This run uses the ASAP7 PDK with modified .lib files. The gates' delay, capacitance and power values were changed, so the results differ from those of the original ASAP7. The other PDK files (.lef, .gds, wire RC) are unchanged.

File: src/rtl/okdram_fifo_pkg.sv
// Shared constants and types for the okDRAM64X8D-backed byte FIFO.
package okdram_fifo_pkg;
  localparam int FIFO_DEPTH = 64;
  localparam int FIFO_AW    = 6;
  localparam int FIFO_DW    = 8;
  localparam int PTR_W      = 7;
  localparam int CNT_W      = 7;

  typedef logic [PTR_W-1:0] fifo_ptr_t;
endpackage

File: src/rtl/okdram_fifo_ctrl_ram.sv
// 64x8 dual-port distributed RAM: synchronous write on port A, asynchronous reads on A and B.
module okDRAM64X8D
  import okdram_fifo_pkg::*;
(
  input  logic               wclk,
  input  logic               we,
  input  logic [FIFO_AW-1:0] addrA,
  input  logic [FIFO_AW-1:0] addrB,
  input  logic [FIFO_DW-1:0] din,
  output logic [FIFO_DW-1:0] doutA,
  output logic [FIFO_DW-1:0] doutB
);
  logic [FIFO_DW-1:0] mem [FIFO_DEPTH];

  always_ff @(posedge wclk)
    if (we) mem[addrA] <= din;

  assign doutA = mem[addrA];
  assign doutB = mem[addrB];
endmodule

File: src/rtl/okdram_fifo_ctrl.sv
// Single-clock 64x8 FIFO controller: pointers, occupancy, registered flags and read-data stage
// around one okDRAM64X8D instance.
module okdram_fifo_ctrl
  import okdram_fifo_pkg::*;
#(
  parameter int AFULL_THRESH  = 48,
  parameter int AEMPTY_THRESH = 8
) (
  input  logic               clk,
  input  logic               reset,
  input  logic               wr_en,
  input  logic [FIFO_DW-1:0] wr_data,
  input  logic               rd_en,
  output logic [FIFO_DW-1:0] rd_data,
  output logic               rd_valid,
  output logic               full,
  output logic               empty,
  output logic               almost_full,
  output logic               almost_empty,
  output logic [CNT_W-1:0]   count,
  output logic               overflow,
  output logic               underflow
);
  fifo_ptr_t          wr_ptr, rd_ptr;
  logic               wr_acc, rd_acc;
  logic [CNT_W-1:0]   count_nxt;
  logic [FIFO_DW-1:0] ram_doutb;

  // Requests are qualified only by registered flags, never by the other port.
  assign wr_acc = wr_en & ~full;
  assign rd_acc = rd_en & ~empty;

  always_comb begin
    count_nxt = count;
    if (wr_acc && !rd_acc)      count_nxt = count + CNT_W'(1);
    else if (rd_acc && !wr_acc) count_nxt = count - CNT_W'(1);
  end

  okDRAM64X8D u_ram (
    .wclk  (clk),
    .we    (wr_acc),
    .addrA (wr_ptr[FIFO_AW-1:0]),
    .addrB (rd_ptr[FIFO_AW-1:0]),
    .din   (wr_data),
    .doutA (),
    .doutB (ram_doutb)
  );

  always_ff @(posedge clk) begin
    if (reset) begin
      wr_ptr       <= '0;
      rd_ptr       <= '0;
      count        <= '0;
      full         <= 1'b0;
      empty        <= 1'b1;
      almost_full  <= 1'b0;
      almost_empty <= 1'b1;
      overflow     <= 1'b0;
      underflow    <= 1'b0;
      rd_data      <= '0;
      rd_valid     <= 1'b0;
    end else begin
      if (wr_acc) wr_ptr <= wr_ptr + PTR_W'(1);
      if (rd_acc) begin
        rd_ptr  <= rd_ptr + PTR_W'(1);
        rd_data <= ram_doutb;
      end
      rd_valid     <= rd_acc;
      count        <= count_nxt;
      // Flags track next-state count so they never lag the occupancy output.
      full         <= (count_nxt == CNT_W'(FIFO_DEPTH));
      empty        <= (count_nxt == '0);
      almost_full  <= (count_nxt >= CNT_W'(AFULL_THRESH));
      almost_empty <= (count_nxt <= CNT_W'(AEMPTY_THRESH));
      if (wr_en && full)  overflow  <= 1'b1;
      if (rd_en && empty) underflow <= 1'b1;
    end
  end
endmodule

File: config.mk
export PLATFORM = asap7
export DESIGN_NAME = okdram_fifo_ctrl
export DESIGN_NICKNAME = d
export VERILOG_FILES = /design/src/rtl/okdram_fifo_pkg.sv /design/src/rtl/okdram_fifo_ctrl_ram.sv /design/src/rtl/okdram_fifo_ctrl.sv
export SDC_FILE = /design/constraint.sdc
export NUM_CORES = 1
export LEC_CHECK = 0
export ABC_AREA = 1
export BC_NLDM_LIB_FILES = /design/modified/asap7sc7p5t_AO_RVT_FF_nldm_211120.lib /design/modified/asap7sc7p5t_INVBUF_RVT_FF_nldm_220122.lib /design/modified/asap7sc7p5t_OA_RVT_FF_nldm_211120.lib /design/modified/asap7sc7p5t_SIMPLE_RVT_FF_nldm_211120.lib /design/modified/asap7sc7p5t_SEQ_RVT_FF_nldm_220123.lib
export BUFFER_PORTS_ARGS = -buffer_cell BUFx2_ASAP7_75t_R
export CAP_MARGIN = 0
export CELL_PAD_IN_SITES_DETAIL_PLACEMENT = 1
export CELL_PAD_IN_SITES_GLOBAL_PLACEMENT = 1
export CORE_AREA = 3 3 31.4 31.6
export CORNER = BC
export DETAILED_ROUTE_END_ITERATION = 10
export DIE_AREA = 0 0 34.4 34.6
export PLACE_DENSITY_LB_ADDON = 0.1
export SLEW_MARGIN = 25
export SYNTH_ARGS = -nofsm -noshare
export SYNTH_HDL_FRONTEND = slang
export SYNTH_SLANG_ARGS = --single-unit
File: constraint.sdc
# times in ps, capacitances in fF
create_clock -name clk -period 211 [get_ports clk]
set_input_delay 42.2 -clock clk [delete_from_list [all_inputs] [get_ports clk]]
set_output_delay 42.2 -clock clk [all_outputs]
set_load 1 [all_outputs]
File: asap7_excerpts/config.mk
# Some lines of asap7/config.mk
# The design's config.mk overrides what is set with ?=.
export DONT_USE_CELLS          = *x1p*_ASAP7* *xp*_ASAP7*
export DONT_USE_CELLS          += SDF* ICG*
export IO_PLACER_H             ?= M4
export IO_PLACER_V             ?= M5
export PLACE_DENSITY ?= 0.60
export MIN_ROUTING_LAYER       ?= M2
export MIN_CLK_ROUTING_LAYER   ?= M4
export MAX_ROUTING_LAYER       ?= M7
File: asap7_excerpts/tech.lef
# Some lines of asap7/lef/asap7_tech_1x_201209.lef
LAYER M1
  TYPE ROUTING ;
  DIRECTION VERTICAL ;
  PITCH 0.036 ;
  WIDTH 0.018 ;
END M1
LAYER M2
  TYPE ROUTING ;
  DIRECTION HORIZONTAL ;
  WIDTH 0.018 ;
  PITCH 0.045 0.036 ;
END M2
LAYER M3
  TYPE ROUTING ;
  DIRECTION VERTICAL ;
  PITCH 0.036 ;
  WIDTH 0.018 ;
END M3
LAYER M4
  TYPE ROUTING ;
  DIRECTION HORIZONTAL ;
  PITCH 0.048 ;
  WIDTH 0.024 ;
END M4
LAYER M5
  TYPE ROUTING ;
  DIRECTION VERTICAL ;
  PITCH 0.048 ;
  WIDTH 0.024 ;
END M5
LAYER M6
  TYPE ROUTING ;
  DIRECTION HORIZONTAL ;
  PITCH 0.064 ;
  WIDTH 0.032 ;
END M6
LAYER M7
  TYPE ROUTING ;
  DIRECTION VERTICAL ;
  PITCH 0.064 ;
  WIDTH 0.032 ;
  TYPE ROUTING ;
  DIRECTION VERTICAL ;
END M7
# Some lines of asap7/lef/asap7sc7p5t_28_R_1x_220121a.lef
SITE asap7sc7p5t
  CLASS CORE ;
  SIZE 0.054 BY 0.270 ;
END asap7sc7p5t
File: asap7_excerpts/setRC.tcl
# Some lines of asap7/setRC.tcl
# kohm/um and fF/um, for estimates until the routed wires are extracted.
set_layer_rc -layer M2 -resistance 4.62311E-02 -capacitance 1.84542E-01
set_layer_rc -layer M3 -resistance 3.63251E-02 -capacitance 1.53955E-01
set_layer_rc -layer M4 -resistance 2.03083E-02 -capacitance 1.89434E-01
set_layer_rc -layer M5 -resistance 1.93005E-02 -capacitance 1.71593E-01
set_layer_rc -layer M6 -resistance 1.18619E-02 -capacitance 1.76146E-01
set_layer_rc -layer M7 -resistance 1.25311E-02 -capacitance 1.47030E-01
set_wire_rc -signal -resistance 3.23151E-02 -capacitance 1.73323E-01
set_wire_rc -clock -resistance 5.13971E-02 -capacitance 1.44549E-01
File: asap7_excerpts/modified/cells.lib
/* Modified .lib (not the original ASAP7 values) */
/* Excerpt of the modified library that the flow read. Cells: for some kinds of gate, the type with
   the most instances after synthesis of run 1. Some cells of the worst setup path after layout of
   run 1 are included. Some of that path's arcs have their delay table, with only the index points
   near the path's slews and loads. Of an arc's conditions, only those that set its delay on the
   path are kept. The other tables are samples, cut to their first index points. All files have the
   units and conditions of the first. Other cells, attributes and tables are omitted. */
/* /design/modified/asap7sc7p5t_AO_RVT_FF_nldm_211120.lib (modified) */
library (asap7sc7p5t_AO_RVT_FF_nldm_211120) {
  delay_model : table_lookup;
  capacitive_load_unit (1,ff);
  leakage_power_unit : "1pW";
  time_unit : "1ps";
  voltage_unit : "1V";
  nom_voltage : 0.77;
  lu_table_template (delay_template_7x7_x1) {
    variable_1 : input_net_transition;
    variable_2 : total_output_net_capacitance;
  }
  power_lut_template (power_template_7x7_x1) {
    variable_1 : input_transition_time;
    variable_2 : total_output_net_capacitance;
  }
  cell (AO21x1_ASAP7_75t_R) {
    area : 0.08748;
    leakage_power () {
      value : 121.382;
    }
    pin (Y) {
      direction : output;
      function : "(A1 * A2) + (B)";
      internal_power () {
        related_pin : "B";
        when : "(!A1 * !A2)";
        rise_power (power_template_7x7_x1) {
          index_1 ("5, 10, 20");
          index_2 ("0.72, 1.44");
          values ( \
            "0.122072, 0.127815", \
            "0.11621, 0.120936", \
            "0.112778, 0.117062" \
          );
        }
      }
    }
    pin (A1) {
      direction : input;
      capacitance : 0.80601;
    }
    pin (A2) {
      direction : input;
      capacitance : 0.824425;
    }
    pin (B) {
      direction : input;
      capacitance : 0.824802;
    }
  }
  cell (AOI21x1_ASAP7_75t_R) {
    area : 0.11664;
    pin (Y) {
      direction : output;
      function : "(!A1 * !B) + (!A2 * !B)";
      timing () {
        related_pin : "A1";
        timing_sense : negative_unate;
        timing_type : combinational;
        cell_rise (delay_template_7x7_x1) {
          index_1 ("10, 20, 40");
          index_2 ("0.72, 1.44, 2.88");
          values ( \
            "4.51378, 5.63858, 7.78148", \
            "5.33184, 6.65801, 9.03213", \
            "6.57642, 8.17516, 10.9698" \
          );
        }
        cell_fall (delay_template_7x7_x1) {
          index_1 ("10, 20, 40");
          index_2 ("0.72, 1.44, 2.88");
          values ( \
            "4.30653, 5.17925, 6.81834", \
            "5.37342, 6.53923, 8.47879", \
            "6.71849, 8.25177, 10.8164" \
          );
        }
      }
    }
    pin (A1) {
      direction : input;
      capacitance : 1.61173;
    }
    pin (A2) {
      direction : input;
      capacitance : 1.4167;
    }
    pin (B) {
      direction : input;
      capacitance : 1.61411;
    }
  }
}
/* /design/modified/asap7sc7p5t_INVBUF_RVT_FF_nldm_220122.lib (modified) */
library (asap7sc7p5t_INVBUF_RVT_FF_nldm_211120) {
  lu_table_template (delay_template_7x7_x1) {
    variable_1 : input_net_transition;
    variable_2 : total_output_net_capacitance;
  }
  cell (BUFx2_ASAP7_75t_R) {
    area : 0.0729;
    leakage_power () {
      value : 117.421;
    }
    pin (Y) {
      direction : output;
      function : "A";
    }
    pin (A) {
      direction : input;
      capacitance : 0.744384;
    }
  }
  cell (BUFx3_ASAP7_75t_R) {
    area : 0.08748;
    pin (Y) {
      direction : output;
      function : "A";
      timing () {
        related_pin : "A";
        timing_sense : positive_unate;
        timing_type : combinational;
        cell_fall (delay_template_7x7_x1) {
          index_1 ("20, 40");
          index_2 ("5.76, 11.52, 23.04");
          values ( \
            "18.2286, 22.3672, 30.1783", \
            "22.3846, 26.6047, 34.4528" \
          );
        }
      }
    }
    pin (A) {
      direction : input;
      capacitance : 0.894632;
    }
  }
  cell (INVx1_ASAP7_75t_R) {
    area : 0.04374;
    leakage_power () {
      value : 51.8598;
    }
    pin (Y) {
      direction : output;
      function : "!A";
      timing () {
        related_pin : "A";
        timing_sense : negative_unate;
        timing_type : combinational;
        cell_rise (delay_template_7x7_x1) {
          index_1 ("5, 10");
          index_2 ("0.72, 1.44");
          values ( \
            "4.32437, 5.96865", \
            "5.55498, 7.36882" \
          );
        }
      }
    }
    pin (A) {
      direction : input;
      capacitance : 0.772599;
    }
  }
}
/* /design/modified/asap7sc7p5t_OA_RVT_FF_nldm_211120.lib (modified) */
library (asap7sc7p5t_OA_RVT_FF_nldm_211120) {
  lu_table_template (delay_template_7x7_x1) {
    variable_1 : input_net_transition;
    variable_2 : total_output_net_capacitance;
  }
  cell (OA21x2_ASAP7_75t_R) {
    area : 0.10206;
    leakage_power () {
      value : 214.291;
    }
    pin (Y) {
      direction : output;
      function : "(A1 * B) + (A2 * B)";
      timing () {
        related_pin : "B";
        timing_sense : positive_unate;
        timing_type : combinational;
        when : "(A1 * A2)";
        cell_fall (delay_template_7x7_x1) {
          index_1 ("80, 160");
          index_2 ("1.44, 2.88");
          values ( \
            "27.5414, 29.8532", \
            "36.0797, 38.6611" \
          );
        }
      }
    }
    pin (A1) {
      direction : input;
      capacitance : 0.939903;
    }
    pin (A2) {
      direction : input;
      capacitance : 0.985705;
    }
    pin (B) {
      direction : input;
      capacitance : 0.967208;
    }
  }
}
/* /design/modified/asap7sc7p5t_SIMPLE_RVT_FF_nldm_211120.lib (modified) */
library (asap7sc7p5t_SIMPLE_RVT_FF_nldm_250407) {
  lu_table_template (delay_template_7x7) {
    variable_1 : input_net_transition;
    variable_2 : total_output_net_capacitance;
  }
  power_lut_template (power_template_7x7) {
    variable_1 : input_transition_time;
    variable_2 : total_output_net_capacitance;
  }
  cell (AND3x1_ASAP7_75t_R) {
    area : 0.08748;
    cell_leakage_power : 154.113;
    leakage_power () {
      value : 154.113;
    }
    pin (Y) {
      direction : output;
      function : "(A * B * C)";
      timing () {
        related_pin : "A";
        timing_sense : positive_unate;
        timing_type : combinational;
        cell_rise (delay_template_7x7) {
          index_1 ("5, 10");
          index_2 ("0.72, 1.44, 2.88");
          values ( \
            "11.0637, 12.8619, 15.9323", \
            "11.9458, 13.7339, 16.7996" \
          );
        }
      }
    }
    pin (A) {
      direction : input;
      capacitance : 0.960383;
    }
    pin (B) {
      direction : input;
      capacitance : 0.900297;
    }
    pin (C) {
      direction : input;
      capacitance : 0.948763;
    }
  }
  cell (NAND2x1_ASAP7_75t_R) {
    area : 0.08748;
    cell_leakage_power : 120.488;
    leakage_power () {
      value : 120.488;
    }
    pin (Y) {
      direction : output;
      function : "(!A) + (!B)";
      timing () {
        related_pin : "A";
        timing_sense : negative_unate;
        timing_type : combinational;
        cell_rise (delay_template_7x7) {
          index_1 ("5, 10, 20");
          index_2 ("0.72, 1.44, 2.88");
          values ( \
            "7.21209, 9.0742, 12.6938", \
            "8.7364, 10.6096, 14.2539", \
            "11.4337, 13.6625, 17.4505" \
          );
        }
      }
    }
    pin (A) {
      direction : input;
      capacitance : 1.49978;
    }
    pin (B) {
      direction : input;
      capacitance : 1.50196;
    }
  }
  cell (NOR2x1_ASAP7_75t_R) {
    area : 0.08748;
    cell_leakage_power : 83.4887;
    leakage_power () {
      value : 83.4887;
    }
    pin (Y) {
      direction : output;
      function : "(!A * !B)";
      timing () {
        related_pin : "A";
        timing_sense : negative_unate;
        timing_type : combinational;
        cell_rise (delay_template_7x7) {
          index_1 ("5, 10, 20");
          index_2 ("0.72, 1.44");
          values ( \
            "4.1873, 5.35312", \
            "4.93943, 6.14246", \
            "5.90842, 7.34275" \
          );
        }
      }
      internal_power () {
        related_pin : "B";
        rise_power (power_template_7x7) {
          index_1 ("5, 10, 20");
          index_2 ("0.72, 1.44");
          values ( \
            "0.501188, 0.512771", \
            "0.488311, 0.497916", \
            "0.486035, 0.490909" \
          );
        }
      }
    }
    pin (A) {
      direction : input;
      capacitance : 1.15481;
    }
    pin (B) {
      direction : input;
      capacitance : 1.17044;
    }
  }
  cell (XOR2x2_ASAP7_75t_R) {
    area : 0.16038;
    cell_leakage_power : 238.157;
    leakage_power () {
      value : 238.157;
    }
    pin (Y) {
      direction : output;
      function : "(A * !B) + (!A * B)";
      timing () {
        related_pin : "A";
        timing_sense : non_unate;
        timing_type : combinational;
        cell_rise (delay_template_7x7) {
          index_1 ("5, 10, 20");
          index_2 ("1.44, 2.88");
          values ( \
            "14.0825, 15.6586", \
            "14.9771, 16.5557", \
            "16.5328, 18.1127" \
          );
        }
      }
    }
    pin (A) {
      direction : input;
      capacitance : 1.08545;
    }
    pin (B) {
      direction : input;
      capacitance : 1.1791;
    }
  }
}
/* /design/modified/asap7sc7p5t_SEQ_RVT_FF_nldm_220123.lib (modified) */
library (asap7sc7p5t_SEQ_RVT_FF_nldm_220123) {
  lu_table_template (delay_template_7x7) {
    variable_1 : input_net_transition;
    variable_2 : total_output_net_capacitance;
  }
  power_lut_template (passive_power_template_7x1) {
    variable_1 : input_transition_time;
  }
  cell (DFFHQNx1_ASAP7_75t_R) {
    area : 0.2916;
    leakage_power () {
      value : 415.926;
    }
    pin (QN) {
      direction : output;
      function : "IQN";
    }
    pin (CLK) {
      direction : input;
      capacitance : 0.584651;
      internal_power () {
        when : "(!D * !QN)";
        fall_power (passive_power_template_7x1) {
          index_1 ("5, 10, 20");
          values ( \
            "0.810231, 0.803691, 0.79787" \
          );
        }
      }
    }
    pin (D) {
      direction : input;
      capacitance : 0.695912;
    }
    ff (IQN,IQNN) {
      clocked_on : "CLK";
      next_state : "!D";
    }
  }
  cell (DFFHQNx3_ASAP7_75t_R) {
    area : 0.32076;
    pin (QN) {
      direction : output;
      function : "IQN";
      timing () {
        related_pin : "CLK";
        timing_sense : non_unate;
        timing_type : rising_edge;
        cell_fall (delay_template_7x7) {
          index_1 ("5, 10, 20, 40");
          index_2 ("1.44, 2.88, 5.76, 11.52");
          values ( \
            "45.011, 48.2053, 53.4367, 61.6186", \
            "46.5341, 49.7267, 54.9568, 63.1404", \
            "49.2254, 52.4194, 57.6508, 65.8357", \
            "53.0908, 56.2835, 61.5089, 69.6952" \
          );
        }
      }
    }
    pin (CLK) {
      direction : input;
      capacitance : 0.584835;
    }
    pin (D) {
      direction : input;
      capacitance : 0.696238;
    }
    ff (IQN,IQNN) {
      clocked_on : "CLK";
      next_state : "!D";
    }
  }
}
The following results are with the modified .lib, not the original.
# Use of the excerpt's cells after synthesis of run 1
# synth_cell_usage
cell,count,total_area_um2
NOR2x1,737,64.473
AO21x1,711,62.198
DFFHQNx1,546,159.214
INVx1,438,19.158
AOI21x1,268,31.260
BUFx2,137,9.987
AND3x1,94,8.223
BUFx3,60,5.249
OA21x2,36,3.674
NAND2x1,11,0.962
XOR2x2,4,0.642
other types (16),267,43.303
all cells,3309,408.342

# Cell delays on the worst setup path of the routed design of run 1
# With extracted wires. A load is pins plus wire; the timer also models wire resistance, so a delay can differ from the table's value at that load.
# layout_path_start
path_kind,register to register
launch_clk_at_ps,67.5
# layout_arcs
cell,pins,edge_in_out,wire_delay_in_ps,input_transition_ps,load_fF,arc_delay_ps
DFFHQNx3,CLK->QN,rise->fall,0.0,14.5,3.97,52.8
BUFx3,A->Y,fall->fall,0.3,23.7,7.59,20.0
BUFx24,A->Y,fall->fall,0.5,14.7,91.29,21.3
OA21x2,B->Y,fall->fall,43.3,139.0,1.48,33.9
AOI21x1,A2->Y,fall->rise,0.1,10.3,0.87,5.2
AO21x1,A2->Y,rise->rise,0.1,12.7,1.33,9.0
AO21x1,A1->Y,rise->rise,0.2,6.4,2.45,9.7
AOI21x1,A1->Y,rise->fall,0.5,10.6,1.86,5.7
AOI21x1,A1->Y,fall->rise,0.2,11.4,0.80,4.7
# layout_path_end
t_arrival_ps,275.0
required_ps,268.8
setup_slack_ps,-6.1

The following results are with the modified .lib, not the original.
==> impl_summary.md, run 1 <==
Status
The run finished, with violations left. The final reports fail on setup timing.

Layout
Counting the fill cells in the layout gives 5458. 0 antenna diodes ended up in the layout. At the end of the flow, the number of nets in the layout was around 3300. From synthesis to final layout, the design area changed by 3.65%.

The fraction of layout instances using a drive strength above 1 is 0.133.

Critical path
The dominant delay contributor by cell family on the critical path is compound AO/OA/AOI/OAI gates. The most frequent cell on the critical path is AOI21x1_ASAP7_75t_R. The setup check on the worst reg-to-reg path leaves a slack of -6 ps. The peak per-stage delay on the critical path is around 53 ps. Walking the worst path, the cells encountered are BUFx3, BUFx24, OA21x2, AOI21x1, AO21x1, AO21x1, AOI21x1, AOI21x1. The required time of the critical path is roughly 270 ps. The number of cells on the worst reg-to-reg path is 8. The data arrival time of the critical path is between 200 and 300 ps. In this run the worst path has a maximum fanout of 66. Together, buffers and inverters on the worst path number 2. The class of the most critical setup path is reg2reg.

The critical path depth in cells is 8. STA classifies the critical path endpoint as a flip-flop. On the critical path, the stage with the largest delay is an instance of DFFHQNx3_ASAP7_75t_R.

The worst setup path is launched from a flip-flop.

Logic synthesis
Of the total synthesized cell area, the portion taken by AND, OR, NAND and NOR gates is 0.214. Of the total synthesized cell area, the portion taken by XOR and XNOR cells is 0.00157. Synthesis inferred ~550 register bits.

After synthesis, the mean cell area works out to around 0.12 um^2. The compound-cell area share of the yosys netlist came to 0.290. The number of unique standard cell types used by synthesis is 27. The post-synthesis share of cell area spent on full adders, half adders and majority gates is 0. The share of the Yosys chip area taken by registers is 0.390. Synthesis produced a netlist with a net count of roughly 3300. The summed instance area of the synthesized netlist is about 400 um^2. For this run, the number of Yosys warnings is 1.

After technology mapping, the gate count stands at roughly 3300. The combinational family with the most area after synthesis is compound AO/OA/AOI/OAI gates.

Detailed routing
The count of nets left with antenna violations once routing finished came out at 0. The via count is ~27000. After detailed routing, the number of vias per cell comes to about 7.5. In the routed design, unresolved DRC markers number 0. Summed over all layers, the routed wires come to about 9400 um. The first-pass iteration count of the detailed router is 3.

The initial detailed-routing violation count is between 400 and 500. Dividing the detail-routed wire length by the instance count gives ~2.7 um.

Pwr
The internal power is 7.21 mW. For this design the ratio of total power to cell area is ~25000 nW/um^2. Of the total power, registers draw 0.446. The maximum vdd drop is ~12000 uV. The power spent charging and discharging nets is about 3.5 mW. The share of total power dissipated in combinational logic is 0.262. Of the total power, the share spent switching nets is 0.329.

Summed over all cells, the static leakage comes to 520 nW. Of the total power, the clock network draws 0.293. Summing internal, switching and leakage power gives roughly 11 mW.

Clock network
The post-CTS clock slew at the launch and capture registers of the worst setup and hold paths is ~20 ps. The buffer cell driving the clock tree root is BUFx8_ASAP7_75t_R. The number of CTS-inserted buffers is 26. The clock passes through at most 3 buffers. CTS built an H-tree with a depth of 1.

The insertion delay of the later-clocked pin in the worst-skew pair is 75 ps. Once the clock tree was built, the setup fixing pass inserted 0 buffers. The CTS tree is done. The number of sinks driven by the clock tree is 546.

STA
The largest clock skew in the final design is between 10 and 15 ps. The clock period minus worst slack is 217 ps. The highest attainable clock frequency is 4610 MHz. The number of failing hold endpoints at the final stage is 0.

Setup repair after global routing left no endpoint under its margin. The pin slew with the least headroom to its limit is between 150 and 200 ps. The remaining max-slew budget at the tightest pin is 0.499.

Setup slack on the critical path of the routed design comes to -6.14 ps. The number of slew-limit violations in the final report is 0. The worst hold slack across all endpoints is 5.20 ps. In the finished design, the share of the clock period the worst path needs comes to 1.03. The setup violation total in the final timing report is 4.

Global routing
The via count of the first global-routing pass is 25000. The overflow left after global routing is 0. The overall global routing resource usage is 0.0924.

The first global-routing pass estimated about 14000 um of wire. The maximum number of pins on one net before global-route repair is 67.

Worst hold path
The type of the worst min-delay path is in2reg. Along the worst hold path, the cell count comes to 3.

Floorplanning
The number of top-level pins is 34. The die covers approximately 1200 um^2. The overall die height is around 35 um. Row generation in the floorplan step produced around 110 rows. The placeable core region is about 800 um^2.

The starting density of the core is 0.508. The die width is approximately 34 um.

Flow run
The count of maximum capacitance violations is 0.

Place
The congestion estimate from routability-driven global placement came to 0.572. The HPWL after detailed placement is between 6000 and 7000 um. During placement, the flow inserted port buffers numbering 33.
-- tightest hold or removal path: cells and delay by family --
family	cells	cell delay [ps]
buffers and inverters	2	30
AO/OA/AOI/OAI	1	13
-- per-layer routing --
metal  vias up  track usage  routed length [um]
M2       15000        0.227                4040
M4          60       0.0132                 656
M5           0      0.00682                  70
M1       10500            -                   -
M3         966        0.196                4630
M6           0            0                   0
M7           -            0                   0
-- cell families (layout without fill, tap and decap cells) --
| family | after synthesis | in the layout |
|---|---|---|
| AO/OA/AOI/OAI | 1114 | 1114 |
| AND/OR/NAND/NOR | 943 | 943 |
| buffers and inverters | 702 | 670 |
| flip-flops | 546 | 546 |
| XOR/XNOR | 4 | 4 |
-- path summary, 6_finish.rpt --
kind                                endpoint                       start
hold / removal     u_ram.mem[3][0]$_DFFE_PP_                  wr_data[0]
setup / recovery     rd_data[0]$_SDFFE_PP0P_      rd_ptr[1]$_SDFFE_PP0P_
hold reg to reg   u_ram.mem[23][0]$_DFFE_PP_  u_ram.mem[23][0]$_DFFE_PP_
setup reg to reg     rd_data[0]$_SDFFE_PP0P_      rd_ptr[1]$_SDFFE_PP0P_
-- placed cells by master, fill, tap and decap left out, types with 16 or more instances in the layout --
master and instances:
AND2x2_ASAP7_75t_R 17, AND2x4_ASAP7_75t_R 34, AND3x1_ASAP7_75t_R 94, AO211x2_ASAP7_75t_R 80, AO21x1_ASAP7_75t_R 711, AOI21x1_ASAP7_75t_R 268, AOI22x1_ASAP7_75t_R 17, BUFx16f_ASAP7_75t_R 24
BUFx2_ASAP7_75t_R 52, BUFx3_ASAP7_75t_R 83, BUFx6f_ASAP7_75t_R 34, DFFHQNx1_ASAP7_75t_R 543, INVx1_ASAP7_75t_R 437, NOR2x1_ASAP7_75t_R 737, NOR2x2_ASAP7_75t_R 16, NOR3x1_ASAP7_75t_R 19
OA21x2_ASAP7_75t_R 36
-- layout make-up --
class | count | area (um^2) | area share
clock buffers | 38 | 10.1 | 0.0239
clock inverters | 10 | 1.09 | 0.00258
inverters | 449 | 19.9 | 0.0471
multi-input cells | 2061 | 207 | 0.488
flip-flops and latches | 546 | 159 | 0.376
well taps | 263 | 7.67 | 0.0181
repair buffers | 173 | 18.5 | 0.0438
-- stage by stage --
stage                     setup TNS [ps]  instance area, um^2  worst slack (ps)  cells  utilization
after floorplan                        0                  408              41.7   3309            -
after global placement                 0                  411              12.9   3476        0.511
after detailed placement               0                  411              14.9   3476        0.511
after CTS                              0                  423              6.68   3540        0.527
after global routing                   0                  423              2.69   3540        0.527
final                              -11.3                  423             -6.14   3540        0.527
-- power by group through the flow --
stage | Clock (mW) | Combinational (mW) | Sequential [mW]
after detailed placement | 0 | 2.80 | 4.95
after floorplan | 0 | 2.44 | 4.92
after global placement | 0 | 2.78 | 4.95
final | 3.14 | 2.81 | 4.79
after CTS | 3.17 | 2.82 | 4.80
after global routing | 3.27 | 2.94 | 4.79
-- sequential cells by signal, summed over array words and instances (netlist names) --
| register | cells |
|---|---|
| rd_valid | 1 |
| u_ram.mem | 512 |
| empty | 1 |
| rd_data | 8 |
| underflow | 1 |
| almost_full | 1 |
| overflow | 1 |
| almost_empty | 1 |
| count | 7 |
| rd_ptr | 6 |
| wr_ptr | 6 |
| full | 1 |
-- cells in the mapped netlist --
master | instances | share of area
INVx2_ASAP7_75t_R | 7 | 0.0010
AND2x2_ASAP7_75t_R | 17 | 0.0036
BUFx4f_ASAP7_75t_R | 25 | 0.0071
XOR2x2_ASAP7_75t_R | 4 | 0.0016
AND3x1_ASAP7_75t_R | 94 | 0.020
AND2x4_ASAP7_75t_R | 34 | 0.012
DFFHQNx1_ASAP7_75t_R | 546 | 0.39
INVx3_ASAP7_75t_R | 3 | 0.00054
NAND2x1_ASAP7_75t_R | 11 | 0.0024
INVx1_ASAP7_75t_R | 438 | 0.047
AND3x2_ASAP7_75t_R | 7 | 0.0017
OA21x2_ASAP7_75t_R | 36 | 0.0090
OA211x2_ASAP7_75t_R | 1 | 0.00029
AO211x2_ASAP7_75t_R | 80 | 0.046
NOR2x1_ASAP7_75t_R | 737 | 0.16
BUFx3_ASAP7_75t_R | 60 | 0.013
AND3x4_ASAP7_75t_R | 3 | 0.0015
AND4x1_ASAP7_75t_R | 5 | 0.0012
NOR3x1_ASAP7_75t_R | 19 | 0.0075
AO31x2_ASAP7_75t_R | 1 | 0.00057
AOI22x1_ASAP7_75t_R | 17 | 0.0061
AO21x1_ASAP7_75t_R | 711 | 0.15
BUFx2_ASAP7_75t_R | 137 | 0.024
BUFx6f_ASAP7_75t_R | 31 | 0.011
INVx4_ASAP7_75t_R | 1 | 0.00021
AOI21x1_ASAP7_75t_R | 268 | 0.077
NOR2x2_ASAP7_75t_R | 16 | 0.0057
-- what timing repair did --
item | in CTS | in global routing
endpoints found under the setup margin | 0 | 1
resized for setup | 0 | 1
hold buffers | 16 | 0
endpoints found under the hold margin | 57 | 0
Power figures use the tool's default switching activity.
==> inputs of run 2 (changes only) <==
CORE_AREA = 3 3 35.8 27.9   (was 3 3 31.4 31.6)
DIE_AREA = 0 0 38.8 30.9   (was 0 0 34.4 34.6)
The following results are with the modified .lib, not the original.
==> run 2 against run 1 <==
The flow now finishes without violations; fmax up 7.8%; via count up 3.1%; wire length up 4.8%; sequential cell count unchanged; register-to-register slack better by 16 ps; highest routed layer unchanged; cell count down 0.51%; sequential power about the same; non-clock buffer count up 19; total power down 1.7%.
==> impl_summary.md, run 2 (same netlist as run 1, synthesis figures left out) <==
Floorplanning
The floorplan step set the die height to just over 30 um. The initial utilization of the core area, before any placement, comes to 0.508. The floorplan row count is between 90 and 100. 34 I/O pins were placed. The full die area is between 1000 and 1500 um^2.

The placeable core region is 804 um^2. The die width is 38.8 um.

Layout
The largest registers in the layout are u_ram.mem (512), rd_data (8), count (7). The count of fill cells added during filler insertion is about 5500. The number of nets in the layout is ~3300.

The relative area change from synthesis to final layout is 3.29%. Of the cells placed in the final design, the portion with a size suffix greater than 1 is 0.137. The post-route non-filler standard cell count is 3522. The number of antenna diodes in the final layout is 0.

In the layout the commonest cells are NOR2x1_ASAP7_75t_R, AO21x1_ASAP7_75t_R, DFFHQNx1_ASAP7_75t_R. The flip-flop count of the largest register after layout is 512. Counting flops per register, the top entry is u_ram.mem. The commonest non-fill, non-tap cell in the layout is NOR2x1_ASAP7_75t_R.

Pwr
The power density over cell area is around 25000 nW/um^2. Of the total power, combinational logic draws 0.269. The clock group share of total power is 0.279. The power spent charging and discharging nets is around 3.6 mW. VDD sags by at most ~18000 uV.

Internal power comes to around 7 mW. Of the total power, the share spent switching nets is 0.337. Of the total power, registers draw 0.453.

In this run the static leakage power is between 500 and 600 nW.

Detailed routing
In this run the remaining antenna-violating nets after routing total 0. The final layout contains routed wiring with a total length of about 10000 um. The detailed router placed between 20000 and 30000 vias in this run. In this run, the number of DRC markers left after iteration 0 of detailed routing was approximately 440. Using the TritonRoute via totals, the vias-per-cell ratio works out to slightly below 8. After detailed routing, the average wire length per cell comes to 2.79 um. For this run, the detailed router's first-pass iteration total came to 4. After detailed routing, the number of remaining DRC violations is 0.

Worst hold path
The number of stages on the worst hold path is 4. The endpoint of the worst hold-timing path is u_ram.mem[43][4]$_DFFE_PP_. In this run the most critical hold path is launched from wr_data[4]. The type of the worst min-delay path is in2reg.

Critical path
The reg-to-reg startpoint is full$_SDFF_PP0_. Traced cell by cell, the critical path runs through INVx1, BUFx2. The cell with the largest stage delay on the worst path is DFFHQNx1_ASAP7_75t_R. The required time of the critical path is roughly 170 ps. The endpoint identified for the worst register-to-register timing path is u_ram.mem[34][5]$_DFFE_PP_.

The launching element type of the critical path is a flip-flop. STA puts the critical path data arrival time at between 150 and 200 ps. The dominant delay contributor by cell family on the critical path is flip-flops. STA classifies the critical path endpoint as an output port. The number of cells traversed by the worst register-to-register path is 5. The maximum fanout along the worst path is 5. The worst setup path is of the reg2out kind.

The peak per-stage delay on the critical path is 52 ps. The buffering stage count on the worst path with inverters included is 2. The worst reg-to-reg setup slack is about 10 ps. The critical path depth in cells is 2.

Status
The run finished with clean final reports.

Global routing
After global routing the overflow that remains totals 0. Entering global routing, the biggest net connects slightly above 50 pins. The first-pass GRT wire length is approximately 15000 um. In the global route stage, overall resource usage came out at 0.0949.

The via count of the first global-routing pass is 25000.

STA
Across the routed clock network, the largest skew measured is approximately 13 ps. The setup TNS after final layout is 0 ps. The number of failing hold endpoints at the final stage is 0.

Timing would allow up to just under 5000 MHz. The pin slew with the least headroom to its limit is about 130 ps. The number of slew-limit violations in the final report is 0. The remaining max-slew budget at the tightest pin is 0.584. The clock period minus worst slack is 201 ps. The fraction of the cycle the final worst path needs is 0.954. Setup repair after global routing left no endpoint under its margin.

The setup violation total in the final timing report is 0.

Clock network
CTS built an H-tree with a depth of 1. TritonCTS created 25 clock buffers. The tree is rooted in a BUFx8_ASAP7_75t_R. CTS saw 546 sinks. The post-CTS clock slew at the launch and capture registers of the worst setup and hold paths is ~28 ps.

The number of buffers inserted to repair setup after CTS is 0. The buffer depth of the longest clock path is 3. The insertion delay of the later-clocked pin in the worst-skew pair is ~75 ps.

TritonCTS built the clock tree.

Place
Port buffering added 33 buffers. Detailed placement finished with a half-perimeter wire length of 6950 um. Once placement completed, the tool counted placed cells totaling ~3500. The weighted congestion reported at the end of routability-driven placement is 0.581.

Flow run
The count of maximum capacitance violations is 0.
-- run 2: cell count changes in the layout (fill, tap and decap cells not counted), moves of 2 or more --
| cell | delta |
|---|---|
| BUFx12_ASAP7_75t_R | -3 |
| BUFx2_ASAP7_75t_R | +8 |
| INVx3_ASAP7_75t_R | -4 |
| BUFx16f_ASAP7_75t_R | -2 |
| BUFx6f_ASAP7_75t_R | +17 |
| BUFx3_ASAP7_75t_R | +3 |
| INVx4_ASAP7_75t_R | +3 |
| BUFx24_ASAP7_75t_R | -6 |
-- run 2: worst max-delay path by stage --
stage                           start  slack (ps)                          to
6_report          count[4]$_SDFF_PP0_          10                    count[4]
3_3_place_gp   rd_ptr[0]$_SDFFE_PP0P_          18     rd_data[0]$_SDFFE_PP0P_
3_5_place_dp   rd_ptr[1]$_SDFFE_PP0P_          20     rd_data[0]$_SDFFE_PP0P_
4_1_cts           count[4]$_SDFF_PP0_           1                    count[4]
5_1_grt           count[4]$_SDFF_PP0_         0.8                    count[4]
2_1_floorplan  wr_ptr[1]$_SDFFE_PP0P_          42  u_ram.mem[34][0]$_DFFE_PP_
-- run 2: metal layers --
layer | routed length, um | part of all wire | track usage | vias up
M2 | 4350 | 0.44 | 0.246 | 15500
M5 | 116 | 0.012 | 0.00812 | 0
M1 | - | - | - | 10500
M4 | 780 | 0.079 | 0.0177 | 97
M3 | 4600 | 0.47 | 0.187 | 1243
M7 | 0 | 0 | 0 | -
M6 | 0 | 0 | 0 | 0
-- run 2: per-stage QoR --
stage               power [mW]  area [um^2]   util  hold WS, ps  setup WS (ps)
floorplan                 7.37          408      -         35.7           41.7
global placement          7.75          410  0.510         38.0           18.4
detailed placement        7.77          410  0.510         38.0           19.6
CTS                       10.6          422  0.525         2.92           1.08
global route              10.8          422  0.525         7.43          0.761
finish                    10.6          422  0.525         7.53           9.60
-- run 2: power by group through the flow --
stage	Clock (mW)	Sequential (mW)	Combinational [mW]
2_1_floorplan	0	4.92	2.44
5_1_grt	3.06	4.79	2.96
6_report	2.94	4.78	2.84
3_3_place_gp	0	4.95	2.80
4_1_cts	2.97	4.80	2.84
3_5_place_dp	0	4.95	2.82
-- run 2: layout make-up --
class | count | area [um^2] | share of cell area
Clock buffer | 35 | 8.94 | 0.0212
Clock inverter | 11 | 1.43 | 0.00339
Inverter | 449 | 19.9 | 0.0472
Multi-Input combinational cell | 2061 | 207 | 0.490
Sequential cell | 546 | 159 | 0.378
Tap cell | 228 | 6.65 | 0.0158
Timing Repair Buffer | 192 | 19.0 | 0.0450
-- run 2: tightest hold or removal path, stage by stage --
cell and delay (ps):
BUFx2_ASAP7_75t_R 9, BUFx2_ASAP7_75t_R 10, BUFx2_ASAP7_75t_R 19, AO21x1_ASAP7_75t_R 12
-- run 2: what timing repair did --
action                                 4_1_cts  5_1_grt
resized for setup                            0        0
endpoints found under the hold margin       33        0
hold buffers                                22        0
==> inputs of run 3 (changes only) <==
RECOVER_POWER = 50   (was default)
The following results are with the modified .lib, not the original.
==> run 3 against run 2 <==
Sequential cell count unchanged; sequential power is essentially flat; critical endpoint is now u_ram.mem[15][2]$_DFFE_PP_; worst hold slack improved by 3.1 ps; largest power group unchanged; wire length increased by 0.17%.
==> impl_summary.md, run 3 (same netlist as run 1, synthesis figures left out) <==
Flow run
The count of maximum capacitance violations is 0.

Pwr
The overall power consumption is ~11 mW. VDD sags by at most 17800 uV. The analysis attributes to cell leakage a power of a little over 500 nW.

The power density over cell area is approximately 25000 nW/um^2.

Layout
0 antenna diodes ended up in the layout. The post-layout instance area is 419 um^2. In the final layout, the registers with the most flip-flops are u_ram.mem (512), rd_data (8), count (7). The count of fill cells added during filler insertion is between 5000 and 6000. The register containing the most flip-flops in the final layout is u_ram.mem. Leaving out fill and tap cells, the most frequent cells in the layout are NOR2x1_ASAP7_75t_R, AO21x1_ASAP7_75t_R, DFFHQNx1_ASAP7_75t_R. In the final layout, the share of cells above drive strength 1 is 0.133. In the final layout, the multi-input gates occupy approximately 200 um^2. The register cell area after layout is around 160 um^2. The relative area change from synthesis to final layout is 2.72%. The library cell used most frequently in the layout, excluding fill and tap cells, is NOR2x1_ASAP7_75t_R. The flip-flop count of the largest register after layout is 512. The final layout contains 3287 nets. For this run, the share of the core covered by cells in the final layout is 0.522.

Detailed routing
In the routed layout, each cell is associated on average with a via count of 7.76. After detailed routing, the number of remaining DRC violations is 0. The M2 wire length is 4390 um. The routed design uses between 4000 and 5000 um of M3 wire. For this block, the initial DRC count from the detailed router was between 400 and 500. The routed layout has ~27000 vias. The first detailed-routing pass took 4 iterations. The final routed wire length divided by cell count is about 2.8 um.

The routed length on M4 is 749 um. The overall routed net length is between 9000 and 10000 um. The count of nets left with antenna violations once routing finished came out at 0.

STA
The setup violation total in the final timing report is 0. The highest attainable clock frequency is around 4800 MHz. The number of failing hold endpoints at the final stage is 0.

The largest clock skew in the final design is ~14 ps. In this run the tightest slew margin relative to its limit is 0.605. The setup TNS after final layout is 0 ps.

The clock period minus worst slack is roughly 210 ps. The fraction of the cycle the final worst path needs is 0.988. The number of slew-limit violations in the final report came to 0. For the pin with the worst max-slew slack, the measured transition is between 100 and 150 ps. Setup repair after global routing left no endpoint under its margin.

Critical path
Walking the worst path, the cells encountered are INVx1, AND3x1, AND3x1, AND3x1, NOR2x1, AO21x1. The dominant delay contributor by cell family on the critical path is simple AND/OR/NAND/NOR gates. The worst setup path is launched from a flip-flop. In this design, the critical path's most frequently occurring cell is AND3x1_ASAP7_75t_R. Counting cells, the worst reg-to-reg path comes to 6. The critical path runs through a total of 6 cells. Along the worst path, the maximum fanout reaches 16. The data arrival time of the critical path is 272 ps. On the critical path, the stage with the largest delay is an instance of DFFHQNx1_ASAP7_75t_R. At the worst endpoint, the required time is between 200 and 300 ps. The endpoint type of the worst setup path is a flip-flop. The largest single stage delay on the critical path is ~52 ps.

The number of buffers and inverters on the critical path is 1. The critical path in this run is classified as reg2reg.

Place
The number of input and output port buffers inserted is 33. The HPWL reported at the end of detailed placement is about 7000 um. The weighted congestion reported at the end of routability-driven placement is between 0.5 and 0.6. The placed instances occupy a cell area of a little over 400 um^2.

Floorplanning
Pin placement for this block handled 34 I/O pins. The die width is ~39 um. The floorplan row count is 91. The starting density of the core is 0.508. In this run the standard cell core region covers between 800 and 900 um^2. From bottom edge to top edge, the die measures slightly above 30 um. The full die area is 1200 um^2.

Clock network
The clock reaches the later pin of the worst-skew pair after about 76 ps. TritonCTS built the clock tree. The hold-fix buffer count after cts is 22. The number of buffers inserted to repair setup after CTS is 0. The CTS H-tree depth is 1. The post-CTS clock slew at the launch and capture registers of the worst setup and hold paths is between 20 and 25 ps.

The buffer depth of the longest clock path is 3. The number of sinks driven by the clock tree is roughly 550. The number of gates resized after CTS was 0. The cell sitting at the root of the clock tree is a BUFx8_ASAP7_75t_R. The number of CTS-inserted buffers is 25.

Global routing
Entering global routing, the biggest net connects 51 pins. The first-pass GRT wire length is 14700 um. The overall global routing resource usage is 0.0949. The overflow left after global routing is 0. The via count of the first global-routing pass came to about 25000.

Status
The flow ran to the end, and the final reports show no timing, DRC or antenna violations.

Worst hold path
The type of the worst min-delay path is in2reg. Along the worst hold path, the cell count comes to 3.
[run 3: path summary, 6_finish.rpt]
check | start | slack (ps) | to
hold / removal | wr_data[6] | 11 | u_ram.mem[41][6]$_DFFE_PP_
hold reg to reg | u_ram.mem[23][0]$_DFFE_PP_ | 38 | u_ram.mem[23][0]$_DFFE_PP_
setup reg to reg | wr_ptr[2]$_SDFFE_PP0P_ | 2 | u_ram.mem[15][2]$_DFFE_PP_
setup / recovery | wr_ptr[2]$_SDFFE_PP0P_ | 2 | u_ram.mem[15][2]$_DFFE_PP_
[run 3: layout make-up]
class | instances | area share
clock buffers | 35 | 0.0213
well taps | 228 | 0.0159
clock inverters | 11 | 0.00341
repair buffers | 192 | 0.0448
flip-flops and latches | 546 | 0.380
inverters | 449 | 0.0473
multi-input cells | 2061 | 0.488
[run 3: power breakdown]
group / leakage [nW] / internal [mW] / total [mW] / switching (mW)
registers: 201 / 4.63 / 4.78 / 0.149
clock network: 13.1 / 1.38 / 2.94 / 1.56
logic: 297 / 0.993 / 2.83 / 1.84
[run 3: per-layer routing]
metal,global-route usage,share of wire
M7,0,0
M3,0.187,0.47
M4,0.0177,0.076
M2,0.246,0.45
M6,0,0
M5,0.00812,0.012
[run 3: per-stage QoR]
stage | instances | hold WS, ps | setup slack, ps
floorplan | 3309 | 35.7 | 41.7
global placement | 3454 | 38.0 | 18.4
detailed placement | 3454 | 38.0 | 19.6
CTS | 3522 | 2.92 | 1.08
global route | 3522 | 7.12 | 0.761
finish | 3522 | 10.6 | 2.45
[run 3: tightest hold or removal path, delay by kind of cell]
| kind | cells | cell delay [ps] |
|---|---|---|
| buf+inv | 2 | 46 |
| compound gates | 1 | 10 |
